Note: the PDK is modified. The flow below ran on IHP SG13G2 with a modified .lib file, in which the cells' delays, pin capacitances and power were randomly rescaled. The results are therefore not those of the original IHP SG13G2. The other PDK files (.lef, .gds, wire RC) are unchanged.

**src/rtl/cpu_core.sv**
```systemverilog
// Minimal 8-bit accumulator CPU: multi-cycle fetch/decode/execute over a
// synchronous memory port with one-cycle read latency.
module cpu_core (
    input  logic       clock,
    input  logic       reset,
    input  logic [7:0] from_memory,
    output logic [7:0] address,
    output logic [7:0] to_memory,
    output logic       write,
    output logic [7:0] pc_out,
    output logic [7:0] a_out,
    output logic [3:0] ccr_out
);

    typedef enum logic [3:0] {
        S0, S1, S2, S3, S4, S5, S6, S7, S8
    } state_t;

    localparam logic [7:0] OP_LDA_IMM = 8'h86;
    localparam logic [7:0] OP_LDA_DIR = 8'h87;
    localparam logic [7:0] OP_LDB_IMM = 8'h88;
    localparam logic [7:0] OP_LDB_DIR = 8'h89;
    localparam logic [7:0] OP_STA_DIR = 8'h96;
    localparam logic [7:0] OP_STB_DIR = 8'h97;
    localparam logic [7:0] OP_ADD_AB  = 8'h42;
    localparam logic [7:0] OP_SUB_AB  = 8'h43;
    localparam logic [7:0] OP_BRA     = 8'h20;
    localparam logic [7:0] OP_BEQ     = 8'h23;

    state_t     r_state;
    logic [7:0] r_pc, r_ir, r_mar, r_a, r_b, r_to_memory;
    logic [3:0] r_ccr;
    logic       r_write;

    logic [8:0] w_sum, w_diff;
    logic       w_add_v, w_sub_v;

    // Bit 8 of the 9-bit difference is the unsigned borrow.
    assign w_sum   = {1'b0, r_a} + {1'b0, r_b};
    assign w_diff  = {1'b0, r_a} - {1'b0, r_b};
    assign w_add_v = (r_a[7] == r_b[7]) && (w_sum[7]  != r_a[7]);
    assign w_sub_v = (r_a[7] != r_b[7]) && (w_diff[7] != r_a[7]);

    always_ff @(posedge clock or negedge reset) begin
        if (!reset) begin
            r_state     <= S0;
            r_pc        <= 8'h00;
            r_ir        <= 8'h00;
            r_mar       <= 8'h00;
            r_a         <= 8'h00;
            r_b         <= 8'h00;
            r_ccr       <= 4'b0000;
            r_write     <= 1'b0;
            r_to_memory <= 8'h00;
        end else begin
            r_write     <= 1'b0;
            r_to_memory <= 8'h00;
            case (r_state)
                S0: begin r_mar <= r_pc;          r_state <= S1; end
                S1: begin r_pc  <= r_pc + 8'd1;   r_state <= S2; end
                S2: begin r_ir  <= from_memory;   r_state <= S3; end
                S3: begin
                    case (r_ir)
                        OP_LDA_IMM, OP_LDB_IMM, OP_LDA_DIR, OP_LDB_DIR,
                        OP_STA_DIR, OP_STB_DIR, OP_ADD_AB, OP_SUB_AB,
                        OP_BRA, OP_BEQ: r_state <= S4;
                        default:        r_state <= S0;
                    endcase
                end
                S4: begin
                    r_state <= S0;
                    case (r_ir)
                        OP_ADD_AB: begin
                            r_a   <= w_sum[7:0];
                            r_ccr <= {w_sum[7], (w_sum[7:0] == 8'h00), w_add_v, w_sum[8]};
                        end
                        OP_SUB_AB: begin
                            r_a   <= w_diff[7:0];
                            r_ccr <= {w_diff[7], (w_diff[7:0] == 8'h00), w_sub_v, w_diff[8]};
                        end
                        OP_BEQ: begin
                            if (r_ccr[2]) begin
                                r_mar   <= r_pc;
                                r_state <= S5;
                            end else begin
                                r_pc <= r_pc + 8'd1;
                            end
                        end
                        default: begin
                            r_mar   <= r_pc;
                            r_state <= S5;
                        end
                    endcase
                end
                S5: begin
                    // Branches only wait here for the operand read.
                    if (r_ir != OP_BRA && r_ir != OP_BEQ)
                        r_pc <= r_pc + 8'd1;
                    r_state <= S6;
                end
                S6: begin
                    r_state <= S0;
                    case (r_ir)
                        OP_LDA_IMM: begin
                            r_a   <= from_memory;
                            r_ccr <= {from_memory[7], (from_memory == 8'h00), r_ccr[1:0]};
                        end
                        OP_LDB_IMM: begin
                            r_b   <= from_memory;
                            r_ccr <= {from_memory[7], (from_memory == 8'h00), r_ccr[1:0]};
                        end
                        OP_LDA_DIR, OP_LDB_DIR: begin
                            r_mar   <= from_memory;
                            r_state <= S7;
                        end
                        OP_STA_DIR, OP_STB_DIR: begin
                            r_mar       <= from_memory;
                            r_write     <= 1'b1;
                            r_to_memory <= (r_ir == OP_STA_DIR) ? r_a : r_b;
                            r_state     <= S7;
                        end
                        default: r_pc <= from_memory;
                    endcase
                end
                S7: begin
                    if (r_ir == OP_LDA_DIR || r_ir == OP_LDB_DIR)
                        r_state <= S8;
                    else
                        r_state <= S0;
                end
                S8: begin
                    if (r_ir == OP_LDA_DIR)
                        r_a <= from_memory;
                    else
                        r_b <= from_memory;
                    r_ccr   <= {from_memory[7], (from_memory == 8'h00), r_ccr[1:0]};
                    r_state <= S0;
                end
                default: r_state <= S0;
            endcase
        end
    end

    assign address   = r_mar;
    assign to_memory = r_to_memory;
    assign write     = r_write;
    assign pc_out    = r_pc;
    assign a_out     = r_a;
    assign ccr_out   = r_ccr;

endmodule

```
**config.mk**
```make
export PLATFORM = ihp-sg13g2
export DESIGN_NAME = cpu_core
export DESIGN_NICKNAME = d
export VERILOG_FILES = /design/src/rtl/cpu_core.sv
export SDC_FILE = /design/constraint.sdc
export NUM_CORES = 1
export LEC_CHECK = 0
export BUFFER_PORTS_ARGS = -buffer_cell sg13g2_buf_2
export CAP_MARGIN = 20
export CORE_MARGIN = 24
export CORE_UTILIZATION = 50
export CTS_BUF_LIST = sg13g2_buf_4 sg13g2_buf_8 sg13g2_buf_16
export DETAILED_ROUTE_END_ITERATION = 7
export GPL_TIMING_DRIVEN = 0
export LIB_FILES = /design/modified/sg13g2_stdcell_typ_1p20V_25C.lib
export PLACE_DENSITY = 0.73
export SETUP_SLACK_MARGIN = 0.02
export SLEW_MARGIN = 20
export SYNTH_ARGS = -nofsm -noshare
export SYNTH_HDL_FRONTEND = slang
export SYNTH_SLANG_ARGS = --single-unit
```
**constraint.sdc**
```tcl
create_clock -name clock -period 1.5 [get_ports clock]
set_clock_uncertainty 0.05 [all_clocks]
set_input_delay 0.225 -clock clock [delete_from_list [all_inputs] [get_ports clock]]
set_output_delay 0.225 -clock clock [all_outputs]
set_load 0.005 [all_outputs]
```
**ihp-sg13g2_excerpts/config.mk**
```make
# From ihp-sg13g2/config.mk (excerpt)
# A value set with ?= is a default, which the design's own settings replace.
export DONT_USE_CELLS += \
sg13g2_lgcp_1 \
sg13g2_sighold \
sg13g2_slgcp_1 \
sg13g2_dfrbp_2
export MIN_ROUTING_LAYER    ?= Metal2
export MAX_ROUTING_LAYER    ?= Metal5
```
**ihp-sg13g2_excerpts/tech.lef**
```lef
# From ihp-sg13g2/lef/sg13g2_tech.lef (excerpt)
LAYER Metal2
  TYPE ROUTING ;
  DIRECTION VERTICAL ;
  PITCH 0.48 ;
  WIDTH 0.20 ;
END Metal2
LAYER Metal3
  TYPE ROUTING ;
  DIRECTION HORIZONTAL ;
  PITCH 0.42 ;
  WIDTH 0.20 ;
END Metal3
LAYER Metal4
  TYPE ROUTING ;
  DIRECTION VERTICAL ;
  PITCH 0.48 ;
  WIDTH 0.20 ;
END Metal4
LAYER Metal5
  TYPE ROUTING ;
  DIRECTION HORIZONTAL ;
  PITCH 0.42 ;
  WIDTH 0.20 ;
END Metal5
# From ihp-sg13g2/lef/sg13g2_stdcell.lef (excerpt)
SITE CoreSite
  CLASS CORE ;
  SIZE 0.48 BY 3.78 ;
END CoreSite
```
**ihp-sg13g2_excerpts/setRC.tcl**
```tcl
# From ihp-sg13g2/setRC.tcl (excerpt)
# Resistance in kohm and capacitance in pF, per um of wire. Final timing uses extracted values instead.
set_layer_rc -layer Metal2 -resistance 2.53519E-03 -capacitance 1.69121E-04
set_layer_rc -layer Metal3 -resistance 1.54329E-03 -capacitance 1.82832E-04
set_layer_rc -layer Metal4 -resistance 6.31424E-04 -capacitance 1.66454E-04
set_layer_rc -layer Metal5 -resistance 6.84051E-04 -capacitance 8.57431E-05
set_wire_rc -signal -resistance 2.07259E-03 -capacitance 1.73072E-04
set_wire_rc -clock -resistance 2.48603E-03 -capacitance 1.44812E-04
```
**ihp-sg13g2_excerpts/modified/cells.lib**
```liberty
/* modified .lib (not the original values) */
/* An excerpt, not the whole library; the values are the modified ones that the flow read. It holds,
   for a selection of cell families, the type with the most instances after synthesis (run 1). It
   also covers part of the worst setup path after synthesis (run 1). Some of that path's arcs have
   their delay table, with only the index points near the path's slews and loads. Where several
   tables fit an arc's edges, the slowest sets its delay; tables that set no delay on this path are
   left out. The other tables are samples, cut to their first index points. Other cells, attributes
   and tables are omitted. */
/* /design/modified/sg13g2_stdcell_typ_1p20V_25C.lib (modified) */
library (sg13g2_stdcell_typ_1p20V_25C) {
  delay_model : table_lookup;
  capacitive_load_unit (1,pf);
  leakage_power_unit : "1pW";
  time_unit : "1ns";
  voltage_unit : "1V";
  nom_voltage : 1.2;
  power_lut_template (POWER_7x7ds1) {
    variable_1 : input_transition_time;
    variable_2 : total_output_net_capacitance;
  }
  lu_table_template (TIMING_DELAY_7x7ds1) {
    variable_1 : input_net_transition;
    variable_2 : total_output_net_capacitance;
  }
  power_lut_template (passive_POWER_7x1ds1) {
    variable_1 : input_transition_time;
  }
  cell (sg13g2_a21oi_1) {
    area : 9.072;
    cell_leakage_power : 92.7264;
    pin (Y) {
      direction : "output";
      function : "!((A1*A2)+B1)";
      max_capacitance : 0.3;
    }
    pin (A1) {
      direction : "input";
      capacitance : 0.00322489;
    }
    pin (A2) {
      direction : "input";
      capacitance : 0.00326295;
    }
    pin (B1) {
      direction : "input";
      capacitance : 0.00307977;
    }
  }
  cell (sg13g2_a221oi_1) {
    area : 14.5152;
    pin (Y) {
      direction : "output";
      function : "!((A1*A2)+(B1*B2)+C1)";
      max_capacitance : 0.3;
      timing () {
        related_pin : "A2";
        timing_sense : negative_unate;
        timing_type : combinational;
        when : "(A1 * !B1 * !B2 * !C1)";
        cell_fall (TIMING_DELAY_7x7ds1) {
          index_1 ("0.0186, 0.0966");
          index_2 ("0.001, 0.0234");
          values ( \
            "0.0314655, 0.0885295", \
            "0.0503842, 0.109817" \
          );
        }
      }
    }
    pin (A1) {
      direction : "input";
      capacitance : 0.00317421;
    }
    pin (A2) {
      direction : "input";
      capacitance : 0.00321264;
    }
    pin (B1) {
      direction : "input";
      capacitance : 0.00312925;
    }
    pin (B2) {
      direction : "input";
      capacitance : 0.00323203;
    }
    pin (C1) {
      direction : "input";
      capacitance : 0.00305581;
    }
  }
  cell (sg13g2_and2_1) {
    area : 9.072;
    cell_leakage_power : 101.831;
    pin (X) {
      direction : "output";
      function : "(A*B)";
      max_capacitance : 0.3;
      timing () {
        related_pin : "A";
        timing_sense : positive_unate;
        timing_type : combinational;
        cell_rise (TIMING_DELAY_7x7ds1) {
          index_1 ("0.0186, 0.0966");
          index_2 ("0.001, 0.0234");
          values ( \
            "0.053701, 0.109416", \
            "0.0797746, 0.136278" \
          );
        }
      }
    }
    pin (A) {
      direction : "input";
      capacitance : 0.00350873;
    }
    pin (B) {
      direction : "input";
      capacitance : 0.00349985;
    }
  }
  cell (sg13g2_buf_1) {
    area : 7.2576;
    cell_leakage_power : 125.761;
    pin (X) {
      direction : "output";
      function : "A";
      max_capacitance : 0.3;
    }
    pin (A) {
      direction : "input";
      capacitance : 0.0024671;
    }
  }
  cell (sg13g2_buf_8) {
    area : 23.5872;
    pin (X) {
      direction : "output";
      function : "A";
      max_capacitance : 2.4;
      timing () {
        related_pin : "A";
        timing_sense : positive_unate;
        timing_type : combinational;
        cell_fall (TIMING_DELAY_7x7ds1) {
          index_1 ("0.0186, 0.0966");
          index_2 ("0.001, 0.1872, 0.312");
          values ( \
            "0.0498022, 0.101581, 0.129799", \
            "0.0791564, 0.131891, 0.160156" \
          );
        }
      }
    }
    pin (A) {
      direction : "input";
      capacitance : 0.0093367;
    }
  }
  cell (sg13g2_dfrbpq_1) {
    area : 48.9888;
    cell_leakage_power : 403.308;
    pin (Q) {
      direction : "output";
      function : "IQ";
      max_capacitance : 0.3;
      timing () {
        related_pin : "CLK";
        timing_sense : non_unate;
        timing_type : rising_edge;
        cell_fall (TIMING_DELAY_7x7ds1) {
          index_1 ("0.0186, 0.0966");
          index_2 ("0.001, 0.0234");
          values ( \
            "0.0833139, 0.112924", \
            "0.103623, 0.133301" \
          );
        }
      }
    }
    pin (CLK) {
      direction : "input";
      capacitance : 0.00351749;
      internal_power () {
        rise_power (passive_POWER_7x1ds1) {
          index_1 ("0.0186, 0.0966, 0.174");
          values ( \
            "0.0142504, 0.013752, 0.0137861" \
          );
        }
      }
    }
    pin (D) {
      direction : "input";
      capacitance : 0.00180292;
    }
    pin (RESET_B) {
      direction : "input";
      capacitance : 0.00646006;
    }
    ff (IQ,IQN) {
      clear : "RESET_B'";
      clocked_on : "CLK";
      next_state : "D";
    }
  }
  cell (sg13g2_inv_1) {
    area : 5.4432;
    cell_leakage_power : 69.9336;
    pin (Y) {
      direction : "output";
      function : "!(A)";
      max_capacitance : 0.3;
      timing () {
        related_pin : "A";
        timing_sense : negative_unate;
        timing_type : combinational;
        cell_rise (TIMING_DELAY_7x7ds1) {
          index_1 ("0.0186, 0.0966");
          index_2 ("0.001, 0.0234, 0.039");
          values ( \
            "0.0127501, 0.0526361, 0.0794449", \
            "0.0246967, 0.078975, 0.106852" \
          );
        }
      }
    }
    pin (A) {
      direction : "input";
      capacitance : 0.00335492;
    }
  }
  cell (sg13g2_mux2_1) {
    area : 18.144;
    cell_leakage_power : 182.291;
    pin (X) {
      direction : "output";
      function : "(!S*A0)+(S*A1)";
      max_capacitance : 0.3;
      timing () {
        related_pin : "A1";
        timing_sense : positive_unate;
        timing_type : combinational;
        cell_fall (TIMING_DELAY_7x7ds1) {
          index_1 ("0.0186, 0.0966");
          index_2 ("0.001, 0.0234");
          values ( \
            "0.0708053, 0.125391", \
            "0.0939328, 0.149239" \
          );
        }
      }
      internal_power () {
        related_pin : "S";
        rise_power (POWER_7x7ds1) {
          index_1 ("0.0186, 0.0966");
          index_2 ("0.001, 0.0234");
          values ( \
            "0.0118906, 0.0123892", \
            "0.0117709, 0.0122442" \
          );
        }
      }
    }
    pin (A0) {
      direction : "input";
      capacitance : 0.00289177;
    }
    pin (A1) {
      direction : "input";
      capacitance : 0.00299999;
    }
    pin (S) {
      direction : "input";
      capacitance : 0.00525232;
    }
  }
  cell (sg13g2_nand2_1) {
    area : 7.2576;
    cell_leakage_power : 122.681;
    pin (Y) {
      direction : "output";
      function : "!(A*B)";
      max_capacitance : 0.3;
      timing () {
        related_pin : "A";
        timing_sense : negative_unate;
        timing_type : combinational;
        cell_rise (TIMING_DELAY_7x7ds1) {
          index_1 ("0.0186, 0.0966, 0.174");
          index_2 ("0.001, 0.0234");
          values ( \
            "0.0131764, 0.050379", \
            "0.0253492, 0.0751175", \
            "0.031424, 0.0947186" \
          );
        }
      }
    }
    pin (A) {
      direction : "input";
      capacitance : 0.00346312;
    }
    pin (B) {
      direction : "input";
      capacitance : 0.00357374;
    }
  }
  cell (sg13g2_nor2_1) {
    area : 7.2576;
    cell_leakage_power : 67.9973;
    pin (Y) {
      direction : "output";
      function : "!(A+B)";
      max_capacitance : 0.3;
    }
    pin (A) {
      direction : "input";
      capacitance : 0.00319271;
    }
    pin (B) {
      direction : "input";
      capacitance : 0.00306501;
    }
  }
  cell (sg13g2_nor3_1) {
    area : 9.072;
    pin (Y) {
      direction : "output";
      function : "!(A+B+C)";
      max_capacitance : 0.3;
      timing () {
        related_pin : "B";
        timing_sense : negative_unate;
        timing_type : combinational;
        cell_rise (TIMING_DELAY_7x7ds1) {
          index_1 ("0.0186, 0.0966, 0.174");
          index_2 ("0.001, 0.0234, 0.039");
          values ( \
            "0.05207, 0.19722, 0.297058", \
            "0.0704325, 0.218193, 0.318299", \
            "0.0820688, 0.237347, 0.337513" \
          );
        }
      }
    }
    pin (A) {
      direction : "input";
      capacitance : 0.00316153;
    }
    pin (B) {
      direction : "input";
      capacitance : 0.00317337;
    }
    pin (C) {
      direction : "input";
      capacitance : 0.0030437;
    }
  }
  cell (sg13g2_o21ai_1) {
    area : 9.072;
    cell_leakage_power : 148.169;
    pin (Y) {
      direction : "output";
      function : "!((A1+A2)*B1)";
      max_capacitance : 0.3;
      timing () {
        related_pin : "A1";
        timing_sense : negative_unate;
        timing_type : combinational;
        cell_rise (TIMING_DELAY_7x7ds1) {
          index_1 ("0.0186, 0.0966, 0.174");
          index_2 ("0.001, 0.0234");
          values ( \
            "0.0588205, 0.196792", \
            "0.0839065, 0.225308", \
            "0.100218, 0.249713" \
          );
        }
      }
      internal_power () {
        related_pin : "B1";
        rise_power (POWER_7x7ds1) {
          index_1 ("0.0186, 0.0966");
          index_2 ("0.001, 0.0234, 0.039");
          values ( \
            "0.00182971, 0.00238457, 0.00237633", \
            "0.00166401, 0.00212956, 0.00217166" \
          );
        }
      }
    }
    pin (A1) {
      direction : "input";
      capacitance : 0.00357384;
    }
    pin (A2) {
      direction : "input";
      capacitance : 0.00354104;
    }
    pin (B1) {
      direction : "input";
      capacitance : 0.00340221;
    }
  }
  cell (sg13g2_or2_1) {
    area : 9.072;
    cell_leakage_power : 93.0649;
    pin (X) {
      direction : "output";
      function : "(A+B)";
      max_capacitance : 0.3;
      timing () {
        related_pin : "A";
        timing_sense : positive_unate;
        timing_type : combinational;
        cell_rise (TIMING_DELAY_7x7ds1) {
          index_1 ("0.0186, 0.0966");
          index_2 ("0.001, 0.0234");
          values ( \
            "0.0518574, 0.112554", \
            "0.086048, 0.147226" \
          );
        }
      }
    }
    pin (A) {
      direction : "input";
      capacitance : 0.00328344;
    }
    pin (B) {
      direction : "input";
      capacitance : 0.00305517;
    }
  }
  cell (sg13g2_xnor2_1) {
    area : 14.5152;
    cell_leakage_power : 136.337;
    pin (Y) {
      direction : "output";
      function : "!(A^B)";
      max_capacitance : 0.3;
      timing () {
        related_pin : "A";
        timing_sense : non_unate;
        timing_type : combinational;
        cell_rise (TIMING_DELAY_7x7ds1) {
          index_1 ("0.0186, 0.0966");
          index_2 ("0.001, 0.0234, 0.039");
          values ( \
            "0.0299179, 0.102528, 0.151991", \
            "0.0450658, 0.120221, 0.169883" \
          );
        }
      }
    }
    pin (A) {
      direction : "input";
      capacitance : 0.00635262;
    }
    pin (B) {
      direction : "input";
      capacitance : 0.00574979;
    }
  }
}
```
(results with the modified .lib)
# --- Yosys cells after proc, flatten, opt, wreduce, memory -nomap -nowiden ---
# Index checks and enable logic that the tools add are counted.
word_totals:
  reg_bits: 57
  in_bits: 10
  out_inout_bits: 37
  wordCells: 107
op_classes:
  n_addsub: 3
  eq_ne: 37
  muxes: 30
  n_bitwise: 2
  reduce_logical: 25
ops:
  columns: ["operator", "count"]
  rows:
  - ["$mux W8", 13]
  - ["$eq A8 B8 Y1 const B", 6]
  - ["$pmux W8 S2", 3]
  - ["$pmux W8 S3", 2]
  - ["$pmux W4 S8", 1]
  - ["$pmux W8 S4", 1]
  - ["$logic_not A8 Y1", 3]
  - ["$ne A2 B2 Y1 const B", 9]
  - ["$eq A4 B3 Y1 const B", 4]
  - ["$eq A8 B6 Y1 const B", 2]
  - ["$eq A8 B7 Y1 const B", 2]
  - ["$ne A8 B6 Y1 const B", 2]
  - ["$pmux W4 S3", 1]
  - ["$reduce_and A4 Y1", 3]
  - ["$reduce_or A10 Y1", 1]
  - ["$add A8 B8 Y9", 1]
  - ["$mux W3", 3]
  - ["$sub A8 B8 Y9", 1]
  - ["$add A8 B1 Y8 const B", 1]
  - ["$eq A4 B2 Y1 const B", 2]
  - ["$mux W4", 2]
  - ["$pmux W4 S2", 1]
  - ["$pmux W3 S2", 1]
  - ["$reduce_and A3 Y1", 2]
  - ["19 further kinds", 30]

# --- Logic depth before layout (Yosys ltp) ---
# Gate-level depths: netlist (run 1).
depth:
  depth_word: 5
  depth_mapped: 10
  ltp_nobuf: 8

# --- Worst setup path before layout (run 1) ---
# OpenSTA, ideal clock, no wires.
synth_timing:
  path_type: "register to register"
  start: "register r_a[0] (netlist: a_out[0])"
  end: "register r_ccr[1] (netlist: ccr_out[1])"
  arrival_time_ns: 0.985
  slack_ns: 0.397
  stages_incl_launch_ff: 11
  n_path_buf: 2
  synth_period_minus_slack_ns: 1.103
  path_cell_list: "dfrbpq_1 buf_8 a21oi_1 a221oi_1 buf_4 o21ai_1 a221oi_1 nor3_1 mux2_2 mux2_1 o21ai_1"
synth_between:
  elab_chain_cells: 5
  elab_cells_between_ends: 8
  cone_classes: "2 x add/sub; 2 x eq/ne; 2 x mux; 2 x reduce/logical"
synth_lines:
  columns: ["item", "line_no", "rtl"]
  rows:
  - ["start, declared", "31", "logic [7:0] r_pc, r_ir, r_mar, r_a, r_b, r_to_memory;"]
  - ["start signal, assigned", "74", "r_a <= w_sum[7:0];"]
  - ["start signal, assigned", "78", "r_a <= w_diff[7:0];"]
  - ["start signal, assigned", "105", "r_a <= from_memory;"]
  - ["$sub A8 B8 Y9 or $add A8 B8 Y9 (tied branches)", "40, 39", null]
  - ["$ne A1 B1 Y1 (on tied branches)", "42, 41", null]
  - ["$logic_and A1 B1 Y1 (on tied branches)", "42, 41", null]
  - ["$pmux W4 S2 (*)", "72", "case (r_ir)"]
  - ["$pmux W4 S3 (*)", "58", "case (r_state)"]
  - ["end signal, assigned", "75", "r_ccr <= {w_sum[7], (w_sum[7:0] == 8'h00), w_add_v, w_sum[8]};"]
  - ["end signal, assigned", "79", "r_ccr <= {w_diff[7], (w_diff[7:0] == 8'h00), w_sub_v, w_diff[8]};"]
  - ["end signal, assigned", "106", "r_ccr <= {from_memory[7], (from_memory == 8'h00), r_ccr[1:0]};"]
  - ["end, declared", "32", "logic [3:0] r_ccr;"]
# Mark *: on every way between the ends. The rest lies on a longest branch, timed or not.
# A chain may end at the register's enable or synchronous reset.

# --- Worst setup path in the final report (run 1) ---
layout_timing:
  start: "register r_state[1]"
  end: "register r_a[5] (netlist: a_out[5])"
layout_between:
  elab_chain_cells: 3
  elab_cells_between_ends: 9
  cone_classes: "6 x eq/ne; 1 x mux; 2 x reduce/logical"
layout_lines:
  columns: ["item", "line_no", "rtl"]
  rows:
  - ["start, declared", "30", "state_t r_state;"]
  - ["start signal, assigned", "46", "r_state <= S0;"]
  - ["start signal, assigned", "59", "S0: begin r_mar <= r_pc; r_state <= S1; end"]
  - ["start signal, assigned", "60", "S1: begin r_pc <= r_pc + 8'd1; r_state <= S2; end"]
  - ["$eq A4 B3 Y1 or $eq A4 B4 Y1 (tied branches)", "58", null]
  - ["$ne A3 B1 Y1 (no source line), or another cell as far along", null, null]
  - ["$reduce_and A4 Y1 (no source line)", null, null]
# Parallel ways exist; a longest one is shown, timed or not.

# --- Cells and area after synthesis (run 1), for the excerpt's cell types ---
synth_cells_by_type:
  columns: ["lib_cell", "count", "area_um2"]
  rows:
  - ["o21ai_1", 58, 526.2]
  - ["dfrbpq_1", 57, 2792.4]
  - ["nor2_1", 43, 312.1]
  - ["nand2_1", 40, 290.3]
  - ["mux2_1", 37, 671.3]
  - ["a21oi_1", 31, 281.2]
  - ["inv_1", 26, 141.5]
  - ["buf_1", 19, 137.9]
  - ["and2_1", 15, 136.1]
  - ["buf_8", 11, 259.5]
  - ["xnor2_1", 11, 159.7]
  - ["a221oi_1", 10, 145.2]
  - ["nor3_1", 9, 81.6]
  - ["or2_1", 5, 45.4]
  - ["types not in the excerpt (21)", 111, 1266.0]
  - ["total", 483, 7246.3]

# --- Cell delays on the worst setup path before layout (run 1) ---
# OpenSTA, ideal clock, no wires.
synth_launch:
  path_type: "register to register"
  launch_clk_at_ns: 0.0000
synth_arcs:
  columns: ["lib_cell", "pins", "edges", "in_slew_ns", "output_load_pF", "cell_delay_ns", "t_out_ns"]
  rows:
  - ["dfrbpq_1", "CLK -> Q", "rise -> fall", 0.0000, 0.0142, 0.0959, 0.0959]
  - ["buf_8", "A -> X", "fall -> fall", 0.0282, 0.0282, 0.0610, 0.1569]
  - ["a21oi_1", "A2 -> Y", "fall -> rise", 0.0209, 0.0070, 0.0519, 0.2088]
  - ["a221oi_1", "A2 -> Y", "rise -> fall", 0.0482, 0.0039, 0.0461, 0.2549]
  - ["buf_4", "A -> X", "fall -> fall", 0.0411, 0.0213, 0.0690, 0.3239]
  - ["o21ai_1", "A1 -> Y", "fall -> rise", 0.0251, 0.0121, 0.1292, 0.4531]
  - ["a221oi_1", "A1 -> Y", "rise -> fall", 0.1353, 0.0032, 0.0630, 0.5162]
  - ["nor3_1", "B -> Y", "fall -> rise", 0.0492, 0.0180, 0.1701, 0.6862]
  - ["mux2_2", "S -> X", "rise -> fall", 0.1890, 0.0030, 0.1613, 0.8475]
  - ["mux2_1", "A1 -> X", "fall -> fall", 0.0268, 0.0033, 0.0790, 0.9265]
  - ["o21ai_1", "A2 -> Y", "fall -> rise", 0.0265, 0.0018, 0.0590, 0.9855]
synth_path_end:
  arrival_time_ns: 0.9855
  required_time_ns: 1.3824
  slack_ns: 0.3969

(results with the modified .lib)
==> metrics.cfg, run 1 <==
[floorplanning]
io_pins=47
fp-row-count=31
die_area_um2=28400
die_width_um=168
nWellTaps=0
core_region_area_um2=14100
effective_utilization_at_floorplan_pct=51.5
die_h_um=168

[layout]
final_cell_mix=sg13g2_o21ai_1, sg13g2_dfrbpq_1, sg13g2_buf_2
layout.nets=593
syn_to_final_growth_pct=21.0
multi_input_area_um2=3730
most_frequent_standard_cell_in_the_layout_excluding_fill_and_tap_cells=sg13g2_o21ai_1
num_antenna_cells=0
nFillCells=717
drive_above_1_share_pct=16.7
finalNonFillerCells=588
final-seq-area_um2=2790

[sta]
setup_repair_after_global_routing_missed_its_margin=no
finalMaxSlewViolations=0
worst-slew-pin-transition_ps=284
fanout_violations=1
fin_tns_setup_ps=0
setup_violations=0
timing_hold_violations_final=0
max_freq_mhz=734
finalCriticalPeriod_ps=1360
finalCritPeriodShare_pct=90.8
slew-limit-headroom_pct=88.7

[routing]
metal3_length_mm=6.69
antenna_violating_nets_post_route=0
drt_first_pass_iters=4
metal4_wirelength_mm=1.06
drtIter0Drc=307
route.layer.metal2.wl_mm=7.90
dr_total_vias=3809
remaining_drc_errors=0
routed_wire_length_per_instance_um=26.6
finalWirelength_mm=15.7
avgViaCountPerCell=6.48

[min_path]
timing.hold.worst.class=input pin to flop

[grt]
grt_use_total_pct=7.59
antenna_found_initial=0
grt_first_pass_wirelength_mm=24.6
first_global_vias=3763
grt_max_degree=17
global_route.overflow_total=0

[clocking]
clock_tree.root_cell=sg13g2_buf_4
clock_latency_ps=370
clock_path_buffers=2
post-cts-setup-buffer-count=0
cts_inserted_buffers=17
clk_pin_slew_worst_paths_ps=30
cts_htree_levels=4
clk_sink_count=57
cts_tree=built

[power_and_ir_drop]
p_comb_share_pct=22.7
power_frac_clock_pct=31.5
internal_power_mw=5.77
netSwitchingFraction_pct=22.5
cellPowerDensity_nw_per_um2=850
total_leakage_power_nw=481
largest_vdd_supply_drop_mv=11.2
switching_power_mw=1.68
power_frac_seq_pct=45.8

[logic_synthesis]
postSynthRegisterBits=57
post_synth_num_cell_types=35
synth_sequential_area_ratio_pct=38.5
number_of_nets_in_the_synthesized_netlist=493
synth_cells=483
synth_area_um2=7250
synthesis.area_per_instance_um2=15.0
synthesis.yosys.warnings=1

[outcome]
violations=fanout limit
outcome=complete, but fails checks

[placement]
place_inst=557
port-buffer-count=45
dpl_hpwl_mm=11.9
gp_routability_congestion=0.492

[setup_path]
crit_fanout=8
worst-endpoint-required_ps=1760
critical_path_class=flop to flop
worstSetupEndpointType=flop
crit_arrival_ps=1620
worst_setup_path_start_kind=flop

[run]
max_cap_viol_count=0

## metal layers
layer   part of all wire [%]  GRT usage, %
Metal3                    43          11.4
Metal5                  0.13             0
Metal4                   6.8         0.316
Metal2                    50          19.6
## cell type report
type,instances,share of cell area [%]
Timing Repair Buffer,81,8.42
Buffer,42,6.68
Inverter,27,1.70
Multi-Input combinational cell,357,42.5
Clock inverter,7,0.434
Clock buffer,17,8.44
Sequential cell,57,31.8
## cells in the mapped netlist, drive strengths merged
cell type / count / area share, %
and2: 15 / 1.9
mux2: 40 / 10
nand3: 18 / 2.3
xnor2: 11 / 2.2
or2: 6 / 0.78
o21ai: 58 / 7.3
dfrbpq: 57 / 39
and4: 4 / 0.80
nor2: 44 / 4.5
or4: 1 / 0.20
a21o: 9 / 1.6
nor3: 9 / 1.1
nand2: 40 / 4.0
and3: 2 / 0.35
nand4: 4 / 0.60
a21oi: 31 / 3.9
nor2b: 12 / 1.6
nand3b: 3 / 0.53
nor4: 8 / 1.2
a22oi: 12 / 1.8
inv: 27 / 2.1
buf: 42 / 8.1
xor2: 2 / 0.40
a221oi: 10 / 2.0
nand2b: 18 / 2.3
## power by group through the flow
stage          Sequential [mW]  Combinational (mW)  Clock, mW
3_3_place_gp              3.42                1.59          0
6_report                  3.42                1.69       2.35
4_1_cts                   3.42                1.70       2.37
5_1_grt                   3.45                1.85       2.44
2_1_floorplan             3.40                1.20          0
3_5_place_dp              3.43                1.66          0
## path summary, 6_finish.rpt
kind	from	end	slack, ps	cells after the start
setup / recovery	r_state[1]$_DFF_PN0_	a_out[5]$_DFFE_PN0P_	140	13
hold / removal	from_memory[0]	pc_out[0]$_DFFE_PN0P_	20	3
setup reg to reg	r_state[1]$_DFF_PN0_	a_out[5]$_DFFE_PN0P_	140	13
hold reg to reg	ccr_out[1]$_DFFE_PN0P_	ccr_out[1]$_DFFE_PN0P_	120	2
max in group asynchronous	reset	a_out[1]$_DFFE_PN0P_	940	4
min in group asynchronous	reset	to_memory[6]$_DFF_PN0_	190	3
## cell families after synthesis
logic type             synth area share (%)
AND/OR/NAND/NOR                        22.1
AO/OA/AOI/OAI                          16.5
buffers and inverters                  10.1
flip-flops                             38.5
multiplexers                           10.1
XOR/XNOR                               2.60
## sequential cells by signal, summed over array words and instances, names as in the netlist
name,flops
a_out,8
address,8
pc_out,8
r_b,8
r_ir,8
to_memory,8
ccr_out,4
r_state,4
write,1
## metrics by stage
stage	util (%)	hold slack, ps	worst slack, ps	total power [mW]	area (µm²)
2_1_floorplan	-	102	397	4.60	7250
3_3_place_gp	54.4	109	242	5.02	7650
3_5_place_dp	55.9	111	82.4	5.10	7870
4_1_cts	62.3	22.0	78.8	7.49	8760
5_1_grt	62.4	16.2	34.5	7.75	8770
6_report	62.4	23.7	138	7.45	8770
## critical path, cell delays in order, from the launching register on
cell and delay (ps):
sg13g2_dfrbpq_1 90, sg13g2_buf_2 50, sg13g2_buf_1 100, sg13g2_or2_1 150, sg13g2_nor2_1 90, sg13g2_nand4_1 100, sg13g2_buf_8 80, sg13g2_buf_1 120
sg13g2_o21ai_1 50, sg13g2_buf_1 110, sg13g2_buf_2 90, sg13g2_buf_2 100, sg13g2_o21ai_1 60, sg13g2_a22oi_1 60
## timing repair
item | CTS | global route
setup endpoints to repair | 0 | 12
hold buffers | 7 | 0
hold endpoints to repair | 13 | 0
resized for setup | 0 | 4
Power figures use the tool's default switching activity.
==> run 2, diff against run 1 <==
Settings changed: PLACE_DENSITY 0.73 to 0.68.
(results with the modified .lib)
==> metrics.cfg, run 2 (synthesized netlist as in run 1, its figures left out) <==
[setup_path]
critical_path_class=flop to flop
cp_cell_sequence=buf_2, buf_1, or2_1, nor2_1, nand4_1, buf_8, buf_1, o21ai_1, buf_1, buf_2, buf_2, o21ai_1, a22oi_1
rrSetupSlack_ps=130
critPathSlowestCell=sg13g2_or2_1
slowest_stage_delay_cp_ps=140
crit_fanout=8
worstSetupEndpointType=flop
worst-endpoint-required_ps=1750
worst_setup_path_start_kind=flop
crit_arrival_ps=1610

[sta]
setup_repair_after_global_routing_missed_its_margin=no
finalCritPeriodShare_pct=91.2
max_freq_mhz=731
fin_tns_setup_ps=0
fanout_violations=1
setup_violations=0
worst-slew-pin-transition_ps=279
slew-limit-headroom_pct=88.9
timing_hold_violations_final=0
finalCriticalPeriod_ps=1370
finalWorstSetupSlack_ps=132
finalMaxSlewViolations=0

[routing]
routed_wire_length_per_instance_um=26.9
drtIter0Drc=276
antenna_violating_nets_post_route=0
metal3_length_mm=6.97
drt_first_pass_iters=4
finalWirelength_mm=15.9
remaining_drc_errors=0
dr_total_vias=3810
route.layer.metal2.wl_mm=8.04
metal4_wirelength_um=842
avgViaCountPerCell=6.47

[placement]
dpl_hpwl_mm=12.1
gp_routability_congestion=0.495
pre_cts_ws_ps=55.0
port-buffer-count=45

[floorplanning]
fp-row-count=31
core_region_area_um2=14100
effective_utilization_at_floorplan_pct=51.5
io_pins=47
nWellTaps=0
die_area_um2=28400
die_width_um=168
die_h_um=168

[power_and_ir_drop]
cellPowerDensity_nw_per_um2=851
largest_vdd_supply_drop_mv=11.9
total_leakage_power_nw=476

[clocking]
cts_tree=built
clock_latency_ps=370
clock_tree.root_cell=sg13g2_buf_4
clk_sink_count=57
clk_pin_slew_worst_paths_ps=30
cts_inserted_buffers=17
cts_htree_levels=4
clock_path_buffers=2

[layout]
final_cell_mix=sg13g2_o21ai_1, sg13g2_dfrbpq_1, sg13g2_buf_2
syn_to_final_growth_pct=21.1
most_frequent_standard_cell_in_the_layout_excluding_fill_and_tap_cells=sg13g2_o21ai_1
drive_above_1_share_pct=16.6
layout.nets=594
num_antenna_cells=0

[outcome]
violations=fanout limit
outcome=complete, but fails checks

[grt]
global_route.overflow_total=0
grt_max_degree=17
antenna_found_initial=0
first_global_vias=3783
grt_use_total_pct=7.77
grt_first_pass_wirelength_mm=25.1

[run]
max_cap_viol_count=0

[min_path]
timing.hold.worst.class=input pin to flop

## run 2: repair_timing
action / in CTS / in global routing
hold endpoints to repair: 13 / 0
gates resized for setup: 0 / 4
setup buffers: 0 / 1
hold buffers: 7 / 0
endpoints found under the setup margin: 0 / 13
## run 2: area by class of cell
type | count | area [µm²]
Clock inverter | 7 | 38.1
Timing Repair Buffer | 82 | 746
Multi-Input combinational cell | 357 | 3730
Clock buffer | 17 | 740
Inverter | 27 | 149
Fill cell | 729 | 5280
Buffer | 42 | 586
Sequential cell | 57 | 2790
## run 2: per-stage QoR
stage / power [mW] / hold WS, ps / cells / utilization (%) / instance area (µm²)
floorplan: 4.60 / 102 / 483 / - / 7250
global placement: 5.02 / 108 / 528 / 54.4 / 7650
detailed placement: 5.11 / 114 / 557 / 55.9 / 7870
CTS: 7.50 / 9.82 / 588 / 62.3 / 8760
global route: 7.77 / 24.3 / 589 / 62.4 / 8780
finish: 7.47 / 24.7 / 589 / 62.4 / 8780
## run 2: critical path: cells and delay by family (launching register included)
family          cells  cell delay [ps]
buf+inv             7              670
flops               1               90
compound gates      3              170
simple gates        3              320
## run 2: path summary, 6_finish.rpt
kind	from	endpoint	depth (start not counted)
setup / recovery	r_state[1]$_DFF_PN0_	a_out[4]$_DFFE_PN0P_	13
max in group asynchronous	reset	pc_out[1]$_DFFE_PN0P_	3
hold / removal	from_memory[0]	pc_out[0]$_DFFE_PN0P_	3
hold reg to reg	ccr_out[1]$_DFFE_PN0P_	ccr_out[1]$_DFFE_PN0P_	2
min in group asynchronous	reset	r_state[3]$_DFF_PN0_	2
setup reg to reg	r_state[1]$_DFF_PN0_	a_out[4]$_DFFE_PN0P_	13
## run 2: layer usage
layer / vias to the layer above / track usage [%] / share of wire, %
Metal2: 1761 / 19.6 / 51
Metal4: 0 / 0.190 / 5.3
Metal1: 1917 / - / -
Metal3: 132 / 12.1 / 44
Metal5: - / 0 / 0
## run 2: report_power, final
group	switching (mW)	internal [mW]	total, mW
registers	0.201	3.22	3.42
logic	0.816	0.876	1.69
clock network	0.679	1.67	2.35
total	1.70	5.77	7.47
==> run 3, diff against run 2 <==
Settings changed: CORE_UTILIZATION 50 to 55, PLACE_DENSITY 0.68 to 0.74.
(results with the modified .lib)
==> metrics.cfg, run 3 (synthesized netlist as in run 1, its figures left out) <==
[outcome]
outcome=complete, but fails checks
violations=fanout limit

[power_and_ir_drop]
power_mw=7.49
total_leakage_power_nw=361
cellPowerDensity_nw_per_um2=854
largest_vdd_supply_drop_mv=12.0

[placement]
postPlaceCellArea_um2=7860
dpl_hpwl_mm=11.9
gp_routability_congestion=0.489
port-buffer-count=45

[routing]
route.top_layer_used=Metal5
dr_total_vias=3859
antenna_violating_nets_post_route=0
route.layer.metal2.wl_mm=8.25
drt_first_pass_iters=4
drtIter0Drc=429
routed_wire_length_per_instance_um=26.9
finalWirelength_mm=15.8
metal4_wirelength_um=922
avgViaCountPerCell=6.56
metal3_length_mm=6.64
remaining_drc_errors=0

[setup_path]
crit_arrival_ps=1610
worst_setup_path_start_kind=flop
worst-endpoint-required_ps=1750
critical_path_class=flop to flop
slowest_stage_delay_cp_ps=150
worstSetupEndpointType=flop
cp_cell_sequence=buf_2, buf_1, or2_1, nor2_1, nand4_1, buf_8, buf_1, o21ai_1, buf_1, buf_2, buf_2, o21ai_1, a22oi_1
crit_fanout=8
critPathSlowestCell=sg13g2_or2_1

[layout]
layout.nets=593
drive_above_1_share_pct=16.7
final_cell_mix=sg13g2_o21ai_1, sg13g2_dfrbpq_1, sg13g2_buf_2
syn_to_final_growth_pct=21.0
nFillCells=596
num_antenna_cells=0
most_frequent_standard_cell_in_the_layout_excluding_fill_and_tap_cells=sg13g2_o21ai_1
fin_area_um2=8770

[floorplanning]
nWellTaps=0
die_h_um=163
effective_utilization_at_floorplan_pct=57.6
die_area_um2=26500
io_pins=47
fp-row-count=29
core_region_area_um2=12600
die_width_um=163

[min_path]
timing.hold.worst.class=input pin to flop

[clocking]
clock_latency_ps=370
clock_path_buffers=2
clk_sink_count=57
cts_tree=built
cts_htree_levels=4
cts_inserted_buffers=17
clock_tree.root_cell=sg13g2_buf_4
clk_pin_slew_worst_paths_ps=30

[grt]
grt_first_pass_wirelength_mm=25.3
grt_max_degree=17
global_route.overflow_total=0
antenna_found_initial=0
grt_use_total_pct=8.44
first_global_vias=3744

[sta]
fanout_violations=1
timing_hold_violations_final=0
worst-slew-pin-transition_ps=280
fin_tns_setup_ps=0
setup_violations=0
max_freq_mhz=735
finalCritPeriodShare_pct=90.7
slew-limit-headroom_pct=88.8
setup_repair_after_global_routing_missed_its_margin=yes
finalMaxSlewViolations=0
finalCriticalPeriod_ps=1360

[run]
max_cap_viol_count=0

==> run 3: cell count changes in the layout (fill, tap and decap cells not counted) <==
cell / previous run / this run
sg13g2_buf_1: 46 / 45
==> run 3: worst paths after layout <==
check                      slack [ps]  depth (start not counted)                     end                    from
setup / recovery                  140                         13    a_out[5]$_DFFE_PN0P_    r_state[1]$_DFF_PN0_
hold / removal                     20                          3   pc_out[0]$_DFFE_PN0P_          from_memory[0]
setup reg to reg                  140                         13    a_out[5]$_DFFE_PN0P_    r_state[1]$_DFF_PN0_
hold reg to reg                   120                          2  ccr_out[1]$_DFFE_PN0P_  ccr_out[1]$_DFFE_PN0P_
max in group asynchronous         870                          4  to_memory[2]$_DFF_PN0_                   reset
min in group asynchronous          90                          2     r_ir[4]$_DFFE_PN0P_                   reset
==> run 3: per-layer routing <==
layer   vias to the layer above  GRT usage (%)
Metal5                        -              0
Metal4                        2          0.223
Metal3                      161           12.4
Metal2                     1772           22.3
Metal1                     1924              -
==> run 3: final cells by class <==
class                      count  area (µm²)  area share (%)
clock inverter                 7        38.1           0.434
multi-input combinational    357        3730            42.5
inverter                      27         149            1.70
sequential                    57        2790            31.8
buffer                        42         586            6.68
timing repair buffer          81         738            8.42
clock buffer                  17         740            8.44
==> run 3: timing repair <==
action                                  CTS  global route
endpoints found under the setup margin    0            13
setup buffers                             0             1
resized for setup                         0             4
hold buffers                              7             0
hold endpoints to repair                 13             0
==> run 3: power breakdown <==
| group | switching (mW) | internal (mW) |
|---|---|---|
| registers | 0.205 | 3.22 |
| logic | 0.835 | 0.876 |
| clock network | 0.674 | 1.67 |
==> run 3: through the flow <==
step	cells	hold WS, ps	setup slack, ps	util (%)
after floorplan	483	102	397	-
after global placement	528	108	196	60.9
after detailed placement	556	112	31.2	62.5
after CTS	587	9.68	21.9	69.6
after global routing	588	7.69	14.1	69.7
final	588	22.1	139	69.7
==> run 3: critical path, delay by kind of cell, from the launching register on <==
kind            cells  cell delay (ps)
simple gates        3              330
compound gates      3              170
flops               1               90
buf+inv             7              670
